`config.mk`:
```
export PLATFORM = ihp-sg13g2
export DESIGN_NAME = hex_char_streamer
export DESIGN_NICKNAME = d
export VERILOG_FILES = /design/src/rtl/hex_char_streamer.sv
export SDC_FILE = /design/constraint.sdc
export NUM_CORES = 1
export LEC_CHECK = 0
export ABC_CLOCK_PERIOD_IN_PS = 1800
export BUFFER_PORTS_ARGS = -buffer_cell sg13g2_buf_2
export CAP_MARGIN = 20
export CELL_PAD_IN_SITES_DETAIL_PLACEMENT = 1
export CELL_PAD_IN_SITES_GLOBAL_PLACEMENT = 1
export CORE_MARGIN = 30
export CORE_UTILIZATION = 48
export DETAILED_ROUTE_END_ITERATION = 10
export PLACE_DENSITY = 0.9
export SYNTH_ARGS = -nofsm -noshare
export SYNTH_HDL_FRONTEND = slang
export SYNTH_SLANG_ARGS = --single-unit
```
`constraint.sdc`:
```
create_clock -name clk -period 1.8 [get_ports clk]
set_clock_uncertainty 0.05 [all_clocks]
set_input_delay 0.36 -clock clk [delete_from_list [all_inputs] [get_ports clk]]
set_output_delay 0.36 -clock clk [all_outputs]
set_load 0.02 [all_outputs]
```
`src/rtl/hex_char_streamer.sv`:
```
// Captures a WIDTH-bit value on start and streams its hex digits as ASCII, MS nibble first,
// over a valid/ready handshake. Define HEX_STREAM_LZS_EN to blank leading zeros as spaces.
module hex_char_streamer #(
    parameter int WIDTH     = 32,
    parameter bit UPPERCASE = 1'b1
) (
    input  logic             clk,
    input  logic             reset,
    input  logic             start,
    input  logic [WIDTH-1:0] value,
    output logic             busy,
    output logic [7:0]       char_out,
    output logic             char_valid,
    input  logic             char_ready,
    output logic             done
);

    localparam int NDIG  = WIDTH / 4;
    localparam int CNT_W = (NDIG > 1) ? $clog2(NDIG) : 1;
    localparam logic [CNT_W-1:0] CNT_MAX = CNT_W'(NDIG - 1);

    generate
        if (WIDTH < 4 || WIDTH > 64 || (WIDTH % 4) != 0) begin : g_bad_width
            $error("hex_char_streamer: WIDTH must be a multiple of 4 in 4..64");
        end
    endgenerate

    // Handshake: a character transfers on a rising edge where char_valid and char_ready
    // are both 1; while char_valid=1 and char_ready=0, char_out and char_valid hold.
    typedef enum logic [1:0] {
        ST_IDLE = 2'd0,
        ST_SEND = 2'd1,
        ST_DONE = 2'd2
    } state_e;

    state_e           state_q, state_d;
    logic [WIDTH-1:0] shadow_q, shadow_d;
    logic [CNT_W-1:0] cnt_q, cnt_d;
    logic [7:0]       char_q, char_d;

    logic [WIDTH-1:0] shadow_next;
    logic [CNT_W-1:0] cnt_next;
    logic             blank_first;
    logic             blank_next;

`ifdef HEX_STREAM_LZS_EN
    logic seen_q, seen_d;
`endif

    function automatic logic [7:0] hex_ascii(input logic [3:0] nib, input logic blank);
        if (blank)
            return 8'h20;
        if (nib < 4'd10)
            return 8'h30 + {4'h0, nib};
        return (UPPERCASE ? 8'h41 : 8'h61) + {4'h0, nib} - 8'd10;
    endfunction

    always_comb begin
        shadow_next = shadow_q << 4;
        cnt_next    = cnt_q - 1'b1;
`ifdef HEX_STREAM_LZS_EN
        // A digit is blanked only while nothing nonzero has gone out and it is not the last one.
        seen_d      = seen_q;
        blank_first = (value[WIDTH-1 -: 4] == 4'h0) && (CNT_MAX != '0);
        blank_next  = !(seen_q || (shadow_q[WIDTH-1 -: 4] != 4'h0)) &&
                      (cnt_next != '0) && (shadow_next[WIDTH-1 -: 4] == 4'h0);
`else
        blank_first = 1'b0;
        blank_next  = 1'b0;
`endif
        state_d  = state_q;
        shadow_d = shadow_q;
        cnt_d    = cnt_q;
        char_d   = char_q;

        case (state_q)
            ST_IDLE: begin
                if (start) begin
                    state_d  = ST_SEND;
                    shadow_d = value;
                    cnt_d    = CNT_MAX;
                    char_d   = hex_ascii(value[WIDTH-1 -: 4], blank_first);
`ifdef HEX_STREAM_LZS_EN
                    seen_d   = 1'b0;
`endif
                end
            end
            ST_SEND: begin
                if (char_ready) begin
                    shadow_d = shadow_next;
`ifdef HEX_STREAM_LZS_EN
                    seen_d   = seen_q || (shadow_q[WIDTH-1 -: 4] != 4'h0);
`endif
                    if (cnt_q == '0) begin
                        state_d = ST_DONE;
                        char_d  = 8'h00;
                    end else begin
                        cnt_d  = cnt_next;
                        char_d = hex_ascii(shadow_next[WIDTH-1 -: 4], blank_next);
                    end
                end
            end
            ST_DONE: begin
                state_d = ST_IDLE;
            end
            default: begin
                state_d = ST_IDLE;
                char_d  = 8'h00;
            end
        endcase
    end

    always_ff @(posedge clk or posedge reset) begin
        if (reset) begin
            state_q  <= ST_IDLE;
            shadow_q <= '0;
            cnt_q    <= '0;
            char_q   <= 8'h00;
`ifdef HEX_STREAM_LZS_EN
            seen_q   <= 1'b0;
`endif
        end else begin
            state_q  <= state_d;
            shadow_q <= shadow_d;
            cnt_q    <= cnt_d;
            char_q   <= char_d;
`ifdef HEX_STREAM_LZS_EN
            seen_q   <= seen_d;
`endif
        end
    end

    // Every output is a flop or a decode of the state flop; char_ready never reaches them.
    assign busy       = (state_q != ST_IDLE);
    assign char_valid = (state_q == ST_SEND);
    assign done       = (state_q == ST_DONE);
    assign char_out   = char_q;

endmodule

```
Word level (Yosys, flattened, before mapping). Index checks and enable logic that the tools add are counted.

Bits in registers: 41. Latch bits: 0. Memory bits (writable): 0. Memory bits (read-only): 0. Input port bits: 36. Output and inout bits: 11. Memories kept: 0.

Add/subtract/negate cells: 7. Multipliers: 0. Div/mod/pow operators: 0. Order comparisons: 2. Equal/unequal tests: 6. Shifts and indexed selects: 0. Mux-type cells: 26. Bitwise operators: 1. Reductions and logical operators: 8.

Operators with widths (number): $mux W28 (2); $mux W8 (7); $pmux W28 S2 (1); $pmux W8 S3 (1); $add A7 B4 Y8 const A (2); $sub A8 B4 Y8 const B (2); $add A6 B4 Y7 const A (2); $mux W3 (3); $reduce_and A3 Y1 (3); $lt A4 B4 Y1 const B (2); $mux W1 (7); $mux W2 (3); $pmux W3 S2 (1); $ne A2 B1 Y1 const B (2); $ne A2 B2 Y1 const B (2); $pmux W2 S2 (1); $reduce_and A4 Y1 (1); $reduce_bool A2 Y1 (2); $logic_not A3 Y1 (1); $sub A3 B1 Y3 const B (1); $eq A2 B1 Y1 const B (1); $eq A2 B2 Y1 const B (1); $logic_not A2 Y1 (1); $not A1 Y1 (1).

Depth between registers and ports, before layout. Gate-level depths: netlist of run 1.

Word-level depth: 9. Depth in mapped cells: 6. Gate-level depth less buffers: 4.

Worst setup path before layout of run 1. OpenSTA, ideal clock, no wires.

Kind: in2reg. Start point: in start. End point: reg shadow_q[25]. Setup time: 122 ps. Arrival time: 866 ps. Required time: 1628 ps. Slack: 762 ps. Stages on the path: 5. Path buffers: 2. Cells stage by stage: mux2_1 -> nand2b_1 -> buf_4 -> buf_4 -> mux2_1.

Word-level cells in the longest chain between the ends: 2.

Ends and longest elaborated chain: start: declaration (line 9) `input logic start,`; $ne A2 B2 Y1 (no line); $reduce_and A3 Y1 (no line); end signal: assignment (line 124) `shadow_q <= shadow_d;`; end: declaration (line 37) `logic [WIDTH-1:0] shadow_q, shadow_d;`.

Every way passes these cells. A chain may end at the register's enable or synchronous reset.

Worst setup path after layout of run 1.
Start point: reg state_q[0]. End point: out char_valid.

Word-level cells in the longest chain between the ends: 1.

Ends and longest elaborated chain: start: declaration (line 36) `state_e state_q, state_d;`; start signal: assignment (line 123) `state_q <= state_d;`; $eq A2 B1 Y1 (line 135) `assign char_valid = (state_q == ST_SEND);`; end: declaration (line 13) `output logic char_valid,`.

Every way passes these cells.

==> impl_metrics.toml, run 1 <==
[global_routing]
grt-ovfl-total = 0
grt_max_degree = 9
grt_pass1_wl_um = 11000
antenna_found_initial = 0
grt_use_total_pct = 4.61
first_global_vias = 1652

[setup_path]
arrival_ns = 1.03
cp-start-kind = "flip-flop"
worst_path_largest_cell_delay_ns = 0.28
endpoint_kind = "output pin"
cp_max_fo = 8
path_cells = "nand2b_2, buf_1, inv_1, buf_2"
cp.required_ns = 1.39
worstSetupPathType = "flip-flop to output pin"
slowest_stage = "dfrbpq_1"

[final_layout]
layout-drive-gt1-share_pct = 23.0
fin_nets = 285
layoutNonFillerInstCount = 248
multi_input_area_um2 = 1600
insertedDiodeCount = 0
area.growth.synth_to_final_pct = 13.5
regArea_um2 = 1910
nFillCells = 507

[logic_synthesis]
yosys.area.top_type_share_pct = 51.1
synthCells = 187
synth_nets = 223
synth_top_area_cell = "dfrbpq_1"
synth_cell_type_count = 23
synth_sequential_area_ratio_pct = 51.1
netlist_top_cells_area = "dfrbpq_1, mux2_1, o21ai_1"
syn_area_um2 = 3740
ys_ff_latch = 39
ys.warnings.count = 1
syn_avg_cell_area_um2 = 20.0

[power]
p_per_area_nw_per_um2 = 872
ir_drop_mv = 7.45
p_leak_nw = 211
total_power_mw = 3.70

[timing]
worst_slack_ns = 0.357
tns_ns = 0
slew_headroom_pct = 87.4
drv_fanout = 0
maxSlewViolCount = 0
setup_viol = 0
worst_pin_slew_ns = 0.316
hold_viol = 0
fin_crit_sh_pct = 80.1
rsz0062_at_grt = "no"
fmax_ghz = 0.693
min_period_ns = 1.44

[drt]
wl_metal2_um = 3860
wl_per_cell_um = 29.0
ant_nets = 0
drt-total-wl_um = 7200
first_iter_violations = 89
metal3_length_um = 3210
metal4WireLength_um = 130
drc = 0
dr.max_layer_used = "Metal4"
dr.pass1.iters = 4
vias = 1471
vias_per_cell = 5.93

[clock_network]
cts_buffers = 9
postCtsResizedCells = 0
cts_tree = "built"
cts_max_level = 3
cts_setup_buffers = 0
clock_path_buffers = 2
path_clk_slew_ns = 0.04
hold_buffers = 0
root_buffer = "buf_4"
clkLatencyLatePin_ns = 0.22
numClockSinks = 39

[place]
port_buffers = 45
placed_cells = 238
gp_congestion = 0.495
dp_hpwl_um = 5840
dp_slack_ns = 0.452

[die]
die_area_um2 = 22000
die_y_um = 148
start_util_pct = 48.9
row_count = 23
core-area_um2 = 7640
num_io_pins = 47
tap_cells = 0
die_w_um = 148

[run_status]
status = "completed"

[job]
maxCapViolations = 0

[worst_hold_path]
hp-class = "flip-flop to flip-flop"
-- path summary, 6_finish.rpt --
path | start | end | slack, ns | cells after the start
setup / recovery | state_q[0]$_DFFE_PP0P_ | char_valid | 0.36 | 4
hold / removal | char_out[3]$_DFFE_PP0P_ | char_out[3]$_DFFE_PP0P_ | 0.23 | 2
setup reg to reg | state_q[0]$_DFFE_PP0P_ | shadow_q[11]$_DFFE_PP0P_ | 0.52 | 4
hold reg to reg | char_out[3]$_DFFE_PP0P_ | char_out[3]$_DFFE_PP0P_ | 0.23 | 2
max in group asynchronous | reset | shadow_q[1]$_DFFE_PP0P_ | 0.99 | 3
min in group asynchronous | reset | shadow_q[25]$_DFFE_PP0P_ | 0.42 | 2
-- power by group --
part	switching [mW]	total [mW]	internal (mW)
sequential	0.192	1.96	1.77
clock	0.192	0.377	0.185
combinational	0.606	1.36	0.758
total	0.990	3.70	2.71
-- state kept, by name (all words and copies together) (netlist names) --
| register | flops |
|---|---|
| cnt_q | 3 |
| shadow_q | 28 |
| char_out | 6 |
| state_q | 2 |
-- kinds of logic (layout without fill, tap and decap cells) --
family,Yosys count,in the layout,synth area share [%]
XOR/XNOR,2,2,0.777
buffers and inverters,21,82,5.78
AO/OA/AOI/OAI,34,34,9.12
multiplexers,49,49,23.8
AND/OR/NAND/NOR,41,41,9.22
other,1,1,0.194
flip-flops,39,39,51.1
-- layer usage --
| layer | vias to the layer above | global-route usage (%) |
|---|---|---|
| Metal1 | 804 | - |
| Metal2 | 651 | 11.6 |
| Metal3 | 16 | 7.21 |
| Metal4 | 0 | 0.124 |
| Metal5 | - | 0 |
-- cell type report --
type,count,share of cell area (%)
clock buffer,9,3.08
clock inverter,1,0.128
inverter,10,1.28
multi-input combinational,126,37.8
sequential,39,45.0
tie,1,0.171
timing repair buffer,62,12.5
-- critical path: cells and delay by family (launching register included) --
kind / cells / cell delay (ns)
and+or+nand+nor: 1 / 0.16
buffers and inverters: 3 / 0.38
DFF: 1 / 0.28
-- cells in the mapped netlist, drive strengths merged --
cell / instances
inv: 10
buf: 11
o21ai: 17
or2: 3
mux2: 49
nand2b: 3
xnor2: 2
a22oi: 11
dfrbpq: 39
nor2b: 7
a21o: 2
nor2: 7
a21oi: 3
and2: 3
nand2: 15
tielo: 1
a221oi: 1
nor3: 3
-- cell usage in the layout, fill, tap and decap left out --
cell and instances:
a21o_1 2, or2_1 3, o21ai_1 17, dfrbpq_1 39, a21oi_1 3, buf_2 45
nand2b_2 1, nand2b_1 2, xnor2_1 2, nand2_1 15, inv_1 11, a22oi_1 11
a221oi_1 1, nor2_2 2, and2_1 3, tielo 1, buf_1 17, nor3_1 3
buf_4 9, nor2_1 5, nor2b_1 7, mux2_1 49
-- stage by stage --
stage / area, um2 / util [%] / hold slack [ns]
floorplan: 3740 / - / 0.223
global placement: 4110 / 53.8 / 0.221
detailed placement: 4110 / 53.8 / 0.227
CTS: 4240 / 55.6 / 0.238
global route: 4240 / 55.6 / 0.258
finish: 4240 / 55.6 / 0.235
No activity file was read; power rests on OpenSTA's default activity.
==> inputs of run 2 (changes only) <==
==> config.mk (replaced) <==
export PLATFORM = ihp-sg13g2
export DESIGN_NAME = hex_char_streamer
export DESIGN_NICKNAME = d
export VERILOG_FILES = /design/src/rtl/hex_char_streamer.sv
export SDC_FILE = /design/constraint.sdc
export NUM_CORES = 1
export LEC_CHECK = 0
export ABC_CLOCK_PERIOD_IN_PS = 1150
export BUFFER_PORTS_ARGS = -buffer_cell sg13g2_buf_2
export CAP_MARGIN = 20
export CELL_PAD_IN_SITES_DETAIL_PLACEMENT = 1
export CELL_PAD_IN_SITES_GLOBAL_PLACEMENT = 1
export CORE_MARGIN = 30
export CORE_UTILIZATION = 40
export DETAILED_ROUTE_END_ITERATION = 10
export PLACE_DENSITY = 0.81
export SYNTH_ARGS = -nofsm -noshare
export SYNTH_HDL_FRONTEND = slang
export SYNTH_SLANG_ARGS = --single-unit
==> constraint.sdc (replaced) <==
create_clock -name clk -period 1.15 [get_ports clk]
set_clock_uncertainty 0.05 [all_clocks]
set_input_delay 0.23 -clock clk [delete_from_list [all_inputs] [get_ports clk]]
set_output_delay 0.23 -clock clk [all_outputs]
set_load 0.02 [all_outputs]
==> run 2 against run 1 <==
Effect of this change: highest routed layer unchanged; via count up 2.6%; critical path type is now flip-flop to flip-flop; die area up 12%; critical endpoint is now shadow_q[15]$_DFFE_PP0P_; design area up 3.5%; setup slack worse by 0.29 ns.
==> impl_metrics.toml, run 2 (synthesis gave the netlist of run 1 again) <==
[timing]
hold_viol = 0
fin_crit_sh_pct = 94.2
setup_viol = 0
worst_pin_slew_ns = 0.226
holdWs_ns = 0.154
tns_ns = 0
drv_fanout = 0
fmax_ghz = 0.923
rsz0062_at_grt = "no"
min_period_ns = 1.08
worst_slack_ns = 0.0668
slew_headroom_pct = 91.0
maxSlewViolCount = 0

[place]
gp_congestion = 0.509
dp_hpwl_um = 6110
dp_slack_ns = 0.0452
placed_cells = 245
port_buffers = 45

[final_layout]
largest_register_ff_count = 28
fin_util_pct = 48.4
layout_common_cells = "mux2_1, buf_2, dfrbpq_1"
fin_nets = 296
nFillCells = 609
top_register = "shadow_q"
area.growth.synth_to_final_pct = 17.6
layoutNonFillerInstCount = 259
insertedDiodeCount = 0
layout-drive-gt1-share_pct = 26.6

[global_routing]
grt_pass1_wl_um = 11100
grt_use_total_pct = 4.20
grt-ovfl-total = 0
grt_max_degree = 9
antenna_found_initial = 0
first_global_vias = 1685

[drt]
ant_nets = 0
dr.max_layer_used = "Metal4"
first_iter_violations = 85
metal3_length_um = 3430
wl_metal2_um = 3970
dr.pass1.iters = 4
vias = 1509
drt-total-wl_um = 7470
vias_per_cell = 5.83
metal4WireLength_um = 61
drc = 0
wl_per_cell_um = 28.8

[power]
ir_drop_mv = 7.88
p_per_area_nw_per_um2 = 1380
p_leak_nw = 295

[clock_network]
clock_path_buffers = 2
cts_buffers = 9
path_clk_slew_ns = 0.04
hold_buffers = 0
clkLatencyLatePin_ns = 0.22
root_buffer = "buf_4"
numClockSinks = 39
cts_tree = "built"
cts_max_level = 3

[setup_path]
cp-start-kind = "flip-flop"
arrival_ns = 1.14
slowest_stage = "dfrbpq_2"
worstSetupPathType = "flip-flop to flip-flop"
endpoint_kind = "flip-flop"
cp.required_ns = 1.21
worst_path_largest_cell_delay_ns = 0.21
cp_max_fo = 6
path_cells = "nand2b_2, buf_2, buf_2, mux2_1, mux2_1"

[die]
start_util_pct = 41.2
die_w_um = 157
num_io_pins = 47
tap_cells = 0
core-area_um2 = 9070
die_area_um2 = 24500
row_count = 25
die_y_um = 157

[run_status]
status = "completed"

[job]
maxCapViolations = 0

[worst_hold_path]
hp-class = "input port to flip-flop"
run 2: cell types whose count changed in the layout (fill, tap and decap cells not counted):
cell / previous run / this run
buf_2: 45 / 49
inv_2: 0 / 2
buf_8: 0 / 3
buf_4: 9 / 10
buf_1: 17 / 20
dfrbpq_1: 39 / 37
dfrbpq_2: 0 / 2
inv_1: 11 / 9
run 2: routing by layer:
| layer | GRT usage (%) | vias to the layer above |
|---|---|---|
| Metal5 | 0 | - |
| Metal4 | 0 | 0 |
| Metal3 | 6.95 | 9 |
| Metal2 | 10.2 | 674 |
| Metal1 | - | 826 |
run 2: path summary, 6_finish.rpt:
path,startpoint,cells past startpoint,endpoint,slack [ns]
max in group asynchronous,reset,3,shadow_q[1]$_DFFE_PP0P_,0.54
min in group asynchronous,reset,2,shadow_q[17]$_DFFE_PP0P_,0.22
worst min register to register,char_out[3]$_DFFE_PP0P_,2,char_out[3]$_DFFE_PP0P_,0.24
worst max register to register,state_q[1]$_DFFE_PP0P_,5,shadow_q[15]$_DFFE_PP0P_,0.07
worst max-delay path,state_q[1]$_DFFE_PP0P_,5,shadow_q[15]$_DFFE_PP0P_,0.07
worst min-delay path,start,3,cnt_q[2]$_DFFE_PP0P_,0.15
run 2: worst max-delay path: cells and delay by family (launching register included):
| kind | cells | cell delay [ns] |
|---|---|---|
| buf+inv | 2 | 0.28 |
| flops | 1 | 0.21 |
| simple gates | 1 | 0.12 |
| mux | 2 | 0.31 |
run 2: per-stage QoR:
stage                     total power [mW]  area [um2]
after global placement                5.27        4180
after global routing                  6.39        4390
after CTS                             6.03        4350
after detailed placement              5.37        4180
after floorplan                       4.85        3740
final                                 6.06        4390
run 2: repair_timing:
action,4_1_cts,5_1_grt
setup endpoints to repair,1,24
gates resized for setup,3,6
setup buffers,1,3
hold endpoints to repair,0,0
run 2: layout make-up:
type                       count  area (um2)  area share, %
inverter                      10        58.1           1.32
multi-input combinational    126        1600           36.5
tie                            1        7.26          0.165
timing repair buffer          73         675           15.4
clock buffer                   9         131           2.97
clock inverter                 1        5.44          0.124
sequential                    39        1910           43.6
run 2: power breakdown:
group | internal, mW | switching [mW]
Clock | 0.289 | 0.307
Sequential | 2.77 | 0.285
Combinational | 1.38 | 1.02
==> inputs of run 3 (changes only) <==
--- a/config.mk
+++ b/config.mk
@@ -11,9 +11,10 @@
 export CELL_PAD_IN_SITES_DETAIL_PLACEMENT = 1
 export CELL_PAD_IN_SITES_GLOBAL_PLACEMENT = 1
 export CORE_MARGIN = 30
-export CORE_UTILIZATION = 40
+export CORE_UTILIZATION = 41
+export CTS_BUF_LIST = sg13g2_buf_4
 export DETAILED_ROUTE_END_ITERATION = 10
-export PLACE_DENSITY = 0.81
+export PLACE_DENSITY = 0.82
 export SYNTH_ARGS = -nofsm -noshare
 export SYNTH_HDL_FRONTEND = slang
 export SYNTH_SLANG_ARGS = --single-unit
==> run 3 against run 2 <==
Effect of this change: die area shrank 1.5%; count of clock-buffer cells in the layout stayed put; setup slack worse by 0.0077 ns; sequential cell count unchanged; clock power about the same; sequential share of layout area down 1.3 points; non-clock buffer count is 3 higher; critical endpoint is now busy; highest routed layer unchanged.
==> impl_metrics.toml, run 3 (synthesis gave the netlist of run 1 again) <==
[run_status]
status = "completed"

[global_routing]
top_usage_layer = "Metal2"
grt_pass1_wl_um = 11400
grt_use_metal2_pct = 10.5
antenna_found_initial = 0
grt_max_degree = 9
use_metal4_pct = 0.113
grt_use_total_pct = 4.39
first_global_vias = 1697
metal3_usage_pct = 7.29
grt-ovfl-total = 0

[drt]
drt-total-wl_um = 7650
vias = 1514
vias_per_cell = 5.78
wl_per_cell_um = 29.2
ant_nets = 0
drc = 0
dr.pass1.iters = 4
first_iter_violations = 48

[setup_path]
cp_max_fo = 7
slowest_stage = "dfrbpq_2"
worstSetupPathType = "flip-flop to output pin"
cp.required_ns = 0.87
crit_path_frequent_cell = "buf_2"
worst_path_largest_cell_delay_ns = 0.20
path_cells = "buf_2, nor2_2, buf_8, inv_1, buf_2"
arrival_ns = 0.81
cp-start-kind = "flip-flop"
endpoint_kind = "output pin"

[timing]
fin_crit_sh_pct = 94.9
holdWs_ns = 0.161
hold_viol = 0
maxSlewViolCount = 0
setup_viol = 0
fmax_ghz = 0.917
min_period_ns = 1.09
slew_headroom_pct = 90.9
tns_ns = 0
drv_fanout = 0
worst_pin_slew_ns = 0.228

[die]
row_count = 25
start_util_pct = 41.6
core-area_um2 = 8980
tap_cells = 0
die_w_um = 155
die_area_um2 = 24200
num_io_pins = 47
die_y_um = 155

[clock_network]
cts_buffers = 9
path_clk_slew_ns = 0.04
clkLatencyLatePin_ns = 0.22
cts_max_level = 3
root_buffer = "buf_4"
clock_path_buffers = 2
numClockSinks = 39
hold_buffers = 0
cts_tree = "built"

[place]
port_buffers = 45
gp_congestion = 0.530
dp_hpwl_um = 6000
placed_area_um2 = 4280

[worst_hold_path]
hp-class = "input port to flip-flop"

[final_layout]
multi_input_area_um2 = 1610
largest_register_ff_count = 28
layout-drive-gt1-share_pct = 29.8
regArea_um2 = 1910
top_register = "shadow_q"
insertedDiodeCount = 0
area.growth.synth_to_final_pct = 21.3
fin_util_pct = 50.5
final_common_cell = "buf_2"
fin_area_um2 = 4530
fin_nets = 299
nFillCells = 599
layout_common_cells = "buf_2, mux2_1, dfrbpq_1"

[job]
maxCapViolations = 0

[power]
total_power_mw = 6.33
p_per_area_nw_per_um2 = 1400
ir_drop_mv = 9.39
p_leak_nw = 284
## run 3: cell types whose count changed in the layout (fill, tap and decap cells not counted), sizes merged
cell / delta
buf: +3
## run 3: path summary, 6_finish.rpt
| path | start | end | slack [ns] | cells after the start |
|---|---|---|---|---|
| worst max register to register | state_q[0]$_DFFE_PP0P_ | shadow_q[5]$_DFFE_PP0P_ | 0.08 | 6 |
| worst max-delay path | state_q[0]$_DFFE_PP0P_ | busy | 0.06 | 5 |
| max in group asynchronous | reset | shadow_q[0]$_DFFE_PP0P_ | 0.57 | 4 |
| min in group asynchronous | reset | shadow_q[25]$_DFFE_PP0P_ | 0.17 | 2 |
| worst min register to register | char_out[2]$_DFFE_PP0P_ | char_out[2]$_DFFE_PP0P_ | 0.23 | 2 |
| worst min-delay path | start | cnt_q[2]$_DFFE_PP0P_ | 0.16 | 3 |
## run 3: critical path, delay by kind of cell, from the launching register on
kind	cells	cell delay [ns]
buffers and inverters	4	0.31
DFF	1	0.20
and+or+nand+nor	1	0.08
## run 3: through the flow
stage                     worst slack, ns  std cells
after floorplan                     0.194        187
after CTS                         0.00523        255
after global placement             0.0890        242
after detailed placement           0.0591        242
after global routing             -0.00632        262
final                              0.0591        262
## run 3: layer usage
layer	wire [um]	vias to the layer above	share of wire (%)
Metal4	48	0	0.63
Metal5	0	-	0
Metal3	3390	8	44
Metal2	4210	677	55
Metal1	-	829	-
## run 3: cell type report
| type | instances | area share, % |
|---|---|---|
| Sequential cell | 39 | 42.2 |
| Multi-Input combinational cell | 126 | 35.5 |
| Clock inverter | 1 | 0.120 |
| Timing Repair Buffer | 76 | 17.8 |
| Inverter | 10 | 1.28 |
| Clock buffer | 9 | 2.88 |
| Tie cell | 1 | 0.160 |
## run 3: where the power goes
part / internal (mW) / switching [mW]
combinational: 1.60 / 1.09
sequential: 2.77 / 0.271
clock: 0.289 / 0.304
## run 3: repair_timing
action,in CTS,in global routing
pin swaps,0,1
endpoints found under the setup margin,2,3
resized for setup,5,3
cloned,0,0
setup buffers,3,7
